### src/rtl/rr_mux_arbiter.sv
// rtl/rr_mux_arbiter.sv - round-robin arbiter sharing a binary-tree mux between requesters
module rr_mux_arbiter #(
  parameter int level     = 4,
  parameter int data_sz   = 4,
  parameter int sel_sz    = 3,
  parameter int max_burst = 8
) (
  input  logic                                  clk,
  input  logic                                  rst_n,
  input  logic [(1<<(level-1))-1:0]             req_valid,
  input  logic [(1<<(level-1))*data_sz-1:0]     req_data,
  input  logic [(1<<(level-1))-1:0]             req_last,
  output logic [(1<<(level-1))-1:0]             req_ready,
  output logic                                  out_valid,
  output logic [data_sz-1:0]                    out_data,
  output logic                                  out_last,
  output logic [sel_sz-1:0]                     out_sel,
  input  logic                                  out_ready,
  output logic                                  busy
);

  localparam int NREQ = 1 << (level - 1);
  localparam int SW   = level - 1;
  localparam int BW   = $clog2(max_burst + 1);
  localparam logic [BW-1:0] LAST_BEAT = BW'(max_burst - 1);

  typedef enum logic {IDLE, LOCK} state_t;

  state_t          state, state_nxt;
  logic [SW-1:0]   ptr, ptr_nxt;
  logic [SW-1:0]   gnt, gnt_nxt;
  logic [BW-1:0]   beats, beats_nxt;
  logic [SW-1:0]   pick, cand;
  logic            found;
  logic [data_sz-1:0] mux_out;

  // Binary-tree mux: the deepest level holds the requester words, each upper
  // level halves the candidates using one grant bit, MSB at the root.
  for (genvar d = 0; d < level; d++) begin : g_lvl
    logic [data_sz-1:0] node [1<<d];
    if (d == level - 1) begin : g_leaf
      for (genvar i = 0; i < (1 << d); i++) begin : g_in
        assign node[i] = req_data[i*data_sz +: data_sz];
      end
    end else begin : g_inner
      for (genvar j = 0; j < (1 << d); j++) begin : g_sel
        assign node[j] = gnt[SW-1-d] ? g_lvl[d+1].node[2*j+1] : g_lvl[d+1].node[2*j];
      end
    end
  end
  assign mux_out = g_lvl[0].node[0];

  assign out_sel = sel_sz'(gnt);

  // Scan upward from ptr with wraparound and take the first valid requester.
  always_comb begin
    pick  = ptr;
    cand  = '0;
    found = 1'b0;
    for (int k = 0; k < NREQ; k++) begin
      cand = ptr + SW'(k);
      if (!found && req_valid[cand]) begin
        pick  = cand;
        found = 1'b1;
      end
    end
  end

  // State, pointer, grant and beat counter registers.
  always_ff @(posedge clk or negedge rst_n) begin
    if (!rst_n) begin
      state <= IDLE;
      ptr   <= '0;
      gnt   <= '0;
      beats <= '0;
    end else begin
      state <= state_nxt;
      ptr   <= ptr_nxt;
      gnt   <= gnt_nxt;
      beats <= beats_nxt;
    end
  end

  // Next-state and handshake outputs; the grant is held until a last beat is taken.
  always_comb begin
    state_nxt = state;
    ptr_nxt   = ptr;
    gnt_nxt   = gnt;
    beats_nxt = beats;
    req_ready = '0;
    out_valid = 1'b0;
    out_last  = 1'b0;
    out_data  = '0;
    busy      = (state == LOCK);
    case (state)
      IDLE: begin
        if (found) begin
          gnt_nxt   = pick;
          beats_nxt = '0;
          state_nxt = LOCK;
        end
      end
      LOCK: begin
        out_valid      = req_valid[gnt];
        req_ready[gnt] = out_ready;
        out_last       = req_last[gnt] || (beats == LAST_BEAT);
        out_data       = mux_out;
        if (out_valid && out_ready) begin
          if (out_last) begin
            beats_nxt = '0;
            ptr_nxt   = gnt + SW'(1);
            state_nxt = IDLE;
          end else begin
            beats_nxt = beats + BW'(1);
          end
        end
      end
      default: state_nxt = IDLE;
    endcase
  end

endmodule

### config.mk
export PLATFORM = asap7
export DESIGN_NAME = rr_mux_arbiter
export DESIGN_NICKNAME = d
export VERILOG_FILES = /design/src/rtl/rr_mux_arbiter.sv
export SDC_FILE = /design/constraint.sdc
export NUM_CORES = 1
export LEC_CHECK = 0
export BUFFER_PORTS_ARGS = -buffer_cell BUFx2_ASAP7_75t_R
export CORE_ASPECT_RATIO = 1.1
export CORE_MARGIN = 0.5
export CORE_UTILIZATION = 35
export CORNER = BC
export DETAILED_ROUTE_END_ITERATION = 8
export HOLD_SLACK_MARGIN = 8.0
export PLACE_DENSITY = 0.65
export SYNTH_ARGS = -nofsm -noshare
export SYNTH_HDL_FRONTEND = slang
export SYNTH_SLANG_ARGS = --single-unit
### constraint.sdc
# times in ps, capacitances in fF
create_clock -name clk -period 680 [get_ports clk]
set_clock_uncertainty 10 [all_clocks]
set_input_delay 0 -clock clk [delete_from_list [all_inputs] [get_ports clk]]
set_output_delay 0 -clock clk [all_outputs]
set_load 2 [all_outputs]
==> flow_summary.toml, run 1 <==
[die]
rows = 34
die_area_um2 = 99.5
die_h_um = 10.4
start_util_pct = 36.2
core_area_um2 = 77.8
die_x_um = 9.56
ioPinCount = 69

[critical_path]
worst-path-max-fanout = 34
arrival_ps = 395
slowest_delay_ps = 114
cp_cell_sequence = "NAND2x1 -> XNOR2x2 -> OR3x1 -> OA211x2 -> AND5x1 -> AO21x2 -> NAND2x1 -> OAI22x1 -> BUFx2"
critical_path_required_ps = 697
crit_path_end_kind = "flop"
slowest_stage = "DFFASRHQNx1"
cpMostUsedCell = "NAND2x1"
r2r_slack_ps = 303
crit_buf_inv = 1
crit_family = "simple AND/OR/NAND/NOR gates"
start_kind = "flop"
crit_type = "flop to flop"

[route]
drtPass1Iterations = 2
drcViolationCount = 0
via_count = 2774
avgViaCountPerCell = 6.85
first_iter_violations = 42
routedWlPerCell_um = 1.74
drt-total-wl_um = 705
final_antenna_net_count = 0

[sta]
tightestPinTransition_ps = 205
hold_viol_final = 0
drv_slew = 0
rsz0062_at_grt = "false"
setup_violations = 0
max_freq_ghz = 2.65
layout_setup_ws_ps = 303
min_period_ps = 377
fin_crit_sh_pct = 55.5
setup_tns_ps = 0
relSlewSlack_pct = 35.9

[global_routing]
grt_use_m3_pct = 17.5
m2_usage_pct = 20.3
grt_util_all_layers_pct = 8.65
grt_max_degree = 35
grt_pass1_vias = 2515
grt_pass1_wl_um = 1120
m4_usage_pct = 1.68
gr-total-overflow = 0
grt_busiest_layer = "M2"

[clocking]
cts_max_path_buffers = 2
htreeDepth = 1
cts_root_buf = "BUFx2"
clock_sinks = 11
cts.reportedPaths.clkPinSlew_ps = 16
cts_setup_buffers = 0
clkLatencyLatePin_ps = 30
cts_tree = "done"
cts_resized = 0
numCtsBuffers = 3

[synthesis]
yosys_warnings = 1
syn-cell-area_um2 = 28.2
seq_area_frac_synth_pct = 14.8
postSynthCellCount = 264
synth-main-ff-cell = "DFFASRHQNx1"
synth_cell_types = 35
async_flop_share_pct = 100
syn_area_per_cell_um2 = 0.107
ys_seq_elements = 11

[final_layout]
layout.nets = 389
syn2layout_area_growth_pct = 23.7
drive_above_1_share_pct = 49.0
nFillCells = 436
diodes = 0

[hold_path]
worstHoldPathType = "input pin to flop"

[place]
portBuffers = 68
gp_congestion = 0.553
hpwlAfterDp_um = 567
place_ws_ps = 313

[pwr]
p_leak_nw = 19.9
cellPowerDensity_nw_per_um2 = 15700
ir_drop_mv = 2.49
finalPower_mw = 0.546

[outcome]
status = "finished, final reports clean"

[job]
drv_cap = 0
## cells in the final DEF, fill, tap and decap left out, drive strengths merged
master,Yosys,routed
AO22,12,12
TIEHI,1,11
AO21,32,32
NAND2,22,22
AND4,4,4
AND2,27,27
OR4,2,2
AO221,4,4
AO32,6,6
OR3,17,17
AND5,5,5
AND3,4,4
BUF,17,80
OA22,1,1
OA21,20,20
NOR2,11,11
OAI22,2,2
OR2,3,3
OA211,21,21
AOI21,2,2
DFFASRHQN,11,11
INV,30,30
OAI21,1,1
XNOR2,8,8
AOI211,1,1
## area by class of cell
cell class / instances / area, um^2 / share of cell area, %
Multi-Input combinational cell: 205 / 21.1 / 60.4
Timing Repair Buffer: 76 / 5.54 / 15.9
Sequential cell: 11 / 4.17 / 12.0
Tap cell: 68 / 1.98 / 5.69
Inverter: 30 / 1.34 / 3.85
Tie cell: 11 / 0.481 / 1.38
Clock buffer: 4 / 0.292 / 0.836
## metrics by stage
stage	utilization [%]	area, um^2	hold slack, ps	cells
after floorplan	-	28.6	-26.9	274
after global placement	43.7	34.0	-5.37	393
after detailed placement	43.7	34.0	-5.28	393
after CTS	44.8	34.9	11.4	405
after global routing	44.8	34.9	13.2	405
final	44.8	34.9	12.4	405
## registers in the layout (all words and copies together), names as in the netlist
| name | count |
|---|---|
| busy | 1 |
| beats | 4 |
| ptr | 3 |
| out_sel | 3 |
## tightest hold or removal path, cell delays in order
cell	delay, ps
BUFx2	10
AO221x1	20
AO21x1	15
OAI22x1	7
BUFx2	13
## cells in the mapped netlist (3+ instances only)
library cell | number | share of area, %
OR3x1 | 16 | 5.0
AO221x1 | 4 | 2.1
AND3x1 | 4 | 1.2
AO32x1 | 6 | 2.5
DFFASRHQNx1 | 11 | 15
XNOR2x2 | 7 | 4.0
BUFx2 | 13 | 3.4
OA211x2 | 21 | 8.7
AND2x2 | 27 | 8.4
AO21x1 | 30 | 9.3
NAND2x1 | 21 | 6.5
AO22x1 | 12 | 5.6
NOR2x1 | 11 | 3.4
OA21x2 | 20 | 7.2
INVx1 | 29 | 4.5
AND4x1 | 3 | 1.1
AND5x1 | 5 | 2.1
OR2x2 | 3 | 0.93
## path summary, 6_finish.rpt
path | start | end | depth (start not counted)
min in group asynchronous | rst_n | beats[3] | 6
hold reg to reg | beats[3] | beats[3] | 1
setup reg to reg | ptr[0] | beats[0] | 9
hold / removal | req_last[2] | beats[0] | 5
max in group asynchronous | rst_n | out_sel[1] | 6
setup / recovery | ptr[0] | beats[0] | 9
## power breakdown
part | switching (mW) | internal, mW
logic | 0.207 | 0.243
clock network | 0.00843 | 0.00780
registers | 0.0424 | 0.0378
## metal layers
metal  wire (um)  part of all wire [%]
M2           257                    36
M3           351                    50
M4            61                   8.7
M5            35                   5.0
M6             0                     0
M7             0                     0
## what timing repair did
item | 4_1_cts | 5_1_grt
endpoints found under the hold margin | 12 | 0
hold buffers | 8 | 0
setup endpoints to repair | 0 | 0
## cells by family after synthesis
logic type             share of synthesized area, %
AO/OA/AOI/OAI                                  39.5
XOR/XNOR                                       4.60
buffers and inverters                          10.3
flip-flops                                     14.8
other                                         0.155
AND/OR/NAND/NOR                                30.6
Power figures use the tool's default switching activity.
==> inputs of run 2 (changes only) <==
--- a/config.mk
+++ b/config.mk
@@ -12,7 +12,7 @@
 export CORNER = BC
 export DETAILED_ROUTE_END_ITERATION = 8
 export HOLD_SLACK_MARGIN = 8.0
-export PLACE_DENSITY = 0.65
+export PLACE_DENSITY = 0.67
 export SYNTH_ARGS = -nofsm -noshare
 export SYNTH_HDL_FRONTEND = slang
 export SYNTH_SLANG_ARGS = --single-unit
==> constraint.sdc (replaced) <==
# times in ps, capacitances in fF
create_clock -name clk -period 330 [get_ports clk]
set_clock_uncertainty 10 [all_clocks]
set_input_delay 0 -clock clk [delete_from_list [all_inputs] [get_ports clk]]
set_output_delay 0 -clock clk [all_outputs]
set_load 2 [all_outputs]
==> flow_summary.toml, run 2 (synthesis results as in run 1) <==
[outcome]
status = "finished, final reports clean"

[sta]
fin_crit_sh_pct = 90.7
hold-worst-slack_ps = 12.0
setup_violations = 0
max_freq_ghz = 3.34
layout_setup_ws_ps = 30.6
rsz0062_at_grt = "false"
min_period_ps = 299
hold_viol_final = 0
setup_tns_ps = 0
drv_slew = 0
relSlewSlack_pct = 78.6
tightestPinTransition_ps = 68.4

[critical_path]
rr_worst_depth = 10
worst-path-max-fanout = 34
crit_path_end_kind = "flop"
crit_type = "flop to flop"
critical_path_required_ps = 337
start_kind = "flop"
arrival_ps = 306

[final_layout]
nFillCells = 437
utilization_pct = 45.7
layout.nets = 396
diodes = 0
regArea_um2 = 4.17
drive_above_1_share_pct = 50.0
fin_cells = 412
regMostFlops = "beats"
largest_register_ffs = 4
multi_input_area_um2 = 21.1
layout_common_cells = "80 x BUFx2, 30 x AO21x1, 29 x INVx1, 27 x AND2x2"
final_cell_area_um2 = 35.5
mostFrequentLayoutCell = "BUFx2"
syn2layout_area_growth_pct = 26.1

[place]
hpwlAfterDp_um = 596
gp_congestion = 0.550
portBuffers = 68
place_ws_ps = 37.9
place_inst = 400
postPlaceCellArea_um2 = 34.7

[clocking]
htreeDepth = 1
cts_root_buf = "BUFx2"
cts_max_path_buffers = 2
cts_tree = "done"
cts.reportedPaths.clkPinSlew_ps = 16
clkLatencyLatePin_ps = 30
clock_sinks = 11
numCtsBuffers = 3

[route]
drtPass1Iterations = 3
avgViaCountPerCell = 6.78
routedWlPerCell_um = 1.75
drcViolationCount = 0
via_count = 2793
dr_wl_m3_um = 358
m2_length_um = 247
first_iter_violations = 89
wl_m4_um = 77
final_antenna_net_count = 0
drt-total-wl_um = 721

[die]
core_area_um2 = 77.8
die_area_um2 = 99.5
die_x_um = 9.56
rows = 34
die_h_um = 10.4
ioPinCount = 69
start_util_pct = 36.2

[hold_path]
worstHoldPathType = "input pin to flop"
whs_path_depth = 5

[global_routing]
grt_pass1_vias = 2674
grt_pass1_wl_um = 1160
gr-total-overflow = 0
grt_max_degree = 35
grt_util_all_layers_pct = 9.02

[pwr]
finalPower_mw = 1.14
ir_drop_mv = 5.43
p_leak_nw = 20.5
cellPowerDensity_nw_per_um2 = 32000

[job]
drv_cap = 0
[run 2: layer usage]
metal	GRT usage (%)	vias up	part of all wire, %
M1	-	1098	-
M2	20.7	1427	34
M3	18.3	205	50
M4	2.15	63	11
M5	2.62	0	5.3
M6	0	0	0
M7	0	-	0
[run 2: path summary, 6_finish.rpt]
path                        startpoint        to  slack, ps
hold reg to reg               beats[3]  beats[3]         27
setup reg to reg                ptr[0]  beats[0]         31
setup / recovery                ptr[0]  beats[0]         31
min in group asynchronous        rst_n  beats[3]         18
hold / removal             req_last[2]  beats[0]         12
max in group asynchronous        rst_n    ptr[1]        281
[run 2: cell type report]
cell class	instances	share of cell area, %
multi-input cells	205	59.3
well taps	68	5.58
tie cells	11	1.35
clock buffers	4	0.820
repair buffers	83	17.5
flip-flops and latches	11	11.7
inverters	30	3.77
[run 2: power by group]
part | switching, mW | total, mW | leakage [nW] | internal [mW]
Sequential | 0.0377 | 0.115 | 1.25 | 0.0777
Combinational | 0.481 | 0.990 | 19.0 | 0.509
Clock | 0.0173 | 0.0333 | 0.174 | 0.0161
[run 2: critical path: stages, from the launching register on]
cell and delay (ps):
DFFASRHQNx1 43, BUFx6f 23, NAND2x1 21, OA211x2 22
OR3x1 18, AND4x2 37, AND5x1 35, AO21x2 24
NAND2x1 14, OAI22x1 11, BUFx2 15
[run 2: repair_timing]
action,in CTS,in global routing
resized for setup,0,0
endpoints found under the hold margin,12,0
endpoints found under the setup margin,0,0
setup buffers,0,0
hold buffers,8,0
==> inputs of run 3 (changes only) <==
--- a/config.mk
+++ b/config.mk
@@ -5,6 +5,7 @@
 export SDC_FILE = /design/constraint.sdc
 export NUM_CORES = 1
 export LEC_CHECK = 0
+export ABC_AREA = 1
 export BUFFER_PORTS_ARGS = -buffer_cell BUFx2_ASAP7_75t_R
 export CORE_ASPECT_RATIO = 1.1
 export CORE_MARGIN = 0.5
@@ -12,7 +13,7 @@
 export CORNER = BC
 export DETAILED_ROUTE_END_ITERATION = 8
 export HOLD_SLACK_MARGIN = 8.0
-export PLACE_DENSITY = 0.67
+export PLACE_DENSITY = 0.64
 export SYNTH_ARGS = -nofsm -noshare
 export SYNTH_HDL_FRONTEND = slang
 export SYNTH_SLANG_ARGS = --single-unit
==> constraint.sdc (replaced) <==
# times in ps, capacitances in fF
create_clock -name clk -period 320 [get_ports clk]
set_clock_uncertainty 10 [all_clocks]
set_input_delay 0 -clock clk [delete_from_list [all_inputs] [get_ports clk]]
set_output_delay 0 -clock clk [all_outputs]
set_load 2 [all_outputs]
==> flow_summary.toml, run 3 <==
[synthesis]
synth_top_area_share_pct = 13.4
synth_xor_area_share_pct = 3.18
yosys_warnings = 1
synth_most_common_cell = "NOR2x1"
synth-compound-area-share_pct = 34.0
syn_area_per_cell_um2 = 0.116
seq_area_frac_synth_pct = 13.4
synth_comb_area_leader = "simple AND/OR/NAND/NOR gates"
yosys.area_share.simple_pct = 39.3
synth_cell_types = 35
synth-main-ff-cell = "DFFASRHQNx1"
async_flop_share_pct = 100
synth_common_cells = "35 x NOR2x1, 30 x NAND2x1, 29 x OAI21x1"
ys_seq_elements = 11
syn-cell-area_um2 = 31.2
synth_area_leader_cell = "DFFASRHQNx1"
synthTopCellsByArea = "DFFASRHQNx1 13%, OAI21x1 11%, NOR2x1 9.8%"
postSynthCellCount = 269
synthAdderAreaFrac_pct = 0

[clocking]
cts_setup_buffers = 0
cts_root_buf = "BUFx2"
cts_tree = "done"
cts_resized = 0
htreeDepth = 1
clkLatencyLatePin_ps = 30
cts_max_path_buffers = 2
numCtsBuffers = 3
postCtsHoldBufs = 6
clock_sinks = 11
cts.reportedPaths.clkPinSlew_ps = 16

[critical_path]
arrival_ps = 312
worst-path-max-fanout = 18
cp.depth = 16
crit_path_end_kind = "flop"
rr_worst_depth = 16
crit_type = "flop to flop"
slowest_stage = "DFFASRHQNx1"
cp_cell_sequence = "BUFx6f -> INVx5 -> NOR2x1 -> NOR2x1 -> NOR2x1 -> NOR2x1 -> NAND2x1 -> NAND2x2 -> INVx3 -> NAND3x2 -> NOR2x2 -> NAND2x2 -> OAI21x1 -> NAND2x2 -> NAND2x1 -> NAND2x1"
critical_path_required_ps = 327
start_kind = "flop"
cpMostUsedCell = "NOR2x1"
crit_buf_inv = 3
crit_family = "simple AND/OR/NAND/NOR gates"
slowest_delay_ps = 44

[die]
core_area_um2 = 86.6
ioPinCount = 69
die_x_um = 10.0
die_area_um2 = 109
die_h_um = 10.9
start_util_pct = 36.0
rows = 36

[final_layout]
multi_input_area_um2 = 23.8
syn2layout_area_growth_pct = 22.8
drive_above_1_share_pct = 37.4
regArea_um2 = 4.17
layout_common_cells = "78 x BUFx2, 35 x NOR2x1, 30 x NAND2x1, 29 x OAI21x1, 21 x AOI21x1"
nFillCells = 470
regMostFlops = "beats"
mostFrequentLayoutCell = "BUFx2"
diodes = 0
layout.nets = 400
largest_register_ffs = 4

[global_routing]
gr-total-overflow = 0
grt_util_all_layers_pct = 8.06
grt_pass1_wl_um = 1160
grt_pass1_vias = 2624
grt_max_degree = 19

[sta]
fin_crit_sh_pct = 95.4
setup_violations = 0
setup_tns_ps = 0
min_period_ps = 305
hold_viol_final = 0
relSlewSlack_pct = 73.8
rsz0062_at_grt = "false"
tightestPinTransition_ps = 83.7
max_freq_ghz = 3.28
drv_slew = 0

[route]
final_antenna_net_count = 0
drtPass1Iterations = 3
drcViolationCount = 0
first_iter_violations = 38
drt-total-wl_um = 687
routedWlPerCell_um = 1.64
avgViaCountPerCell = 6.39
via_count = 2684

[place]
hpwlAfterDp_um = 592
portBuffers = 68
gp_congestion = 0.538

[hold_path]
whs_path_depth = 5
worstHoldPathType = "input pin to flop"

[outcome]
status = "finished, final reports clean"

[job]
drv_cap = 0
## run 3: cell count changes in the layout (fill, tap and decap cells not counted), sizes merged, moves of 14 or more
cell	previous run	this run
AO21	32	10
OA211	21	5
NOR2	11	39
OA21	20	4
AND2	27	13
AOI21	2	21
OAI21	1	29
## run 3: layout make-up
class	instances	share of cell area [%]
clock buffer	4	0.762
inverter	25	3.31
sequential	11	10.9
tap	72	5.49
multi-input combinational	216	62.3
timing repair buffer	81	16.0
tie	11	1.26
## run 3: kinds of logic (layout without fill, tap and decap cells)
kind of cell,count (synthesis),in the layout
AND/OR/NAND/NOR,120,120
XOR/XNOR,6,6
other,1,11
flip-flops,11,11
AO/OA/AOI/OAI,90,90
buffers and inverters,41,110
## run 3: metrics by stage
step                cell area [um^2]  std cells  util, %  setup WS [ps]  hold WS, ps
floorplan                       31.6        279        -           37.9        -26.9
global placement                37.5        410     43.4           23.4        -5.83
detailed placement              37.5        410     43.4           19.8        -5.90
CTS                             38.3        420     44.2           16.7         10.8
global route                    38.3        420     44.2           1.40         13.5
finish                          38.3        420     44.2           14.7         11.2
## run 3: worst paths after layout
kind | start | end | slack [ps]
min in group asynchronous | rst_n | beats[0] | 16
hold / removal | out_ready | ptr[1] | 11
setup reg to reg | ptr[0] | beats[1] | 15
max in group asynchronous | rst_n | ptr[0] | 271
setup / recovery | ptr[0] | beats[1] | 15
hold reg to reg | beats[3] | beats[3] | 29
## run 3: worst register-to-register path, stage by stage, from the launching register on
cell and delay (ps):
DFFASRHQNx1 44, BUFx6f 24, INVx5 22, NOR2x1 16, NOR2x1 14, NOR2x1 10
NOR2x1 13, NAND2x1 11, NAND2x2 15, INVx3 10, NAND3x2 19, NOR2x2 16
NAND2x2 13, OAI21x1 21, NAND2x2 17, NAND2x1 9, NAND2x1 8
## run 3: metal layers
metal | part of all wire [%] | track usage [%] | vias to the layer above | wire length [um]
M7 | 0 | 0 | - | 0
M2 | 38 | 18.2 | 1444 | 263
M1 | - | - | 1068 | -
M5 | 4.5 | 1.90 | 0 | 31
M3 | 51 | 16.7 | 119 | 350
M6 | 0 | 0 | 0 | 0
M4 | 6.1 | 2.00 | 53 | 42
Power of run 3 is not shown: default switching activity piles up to over one toggle a cycle in this logic, so the estimate is an artifact.
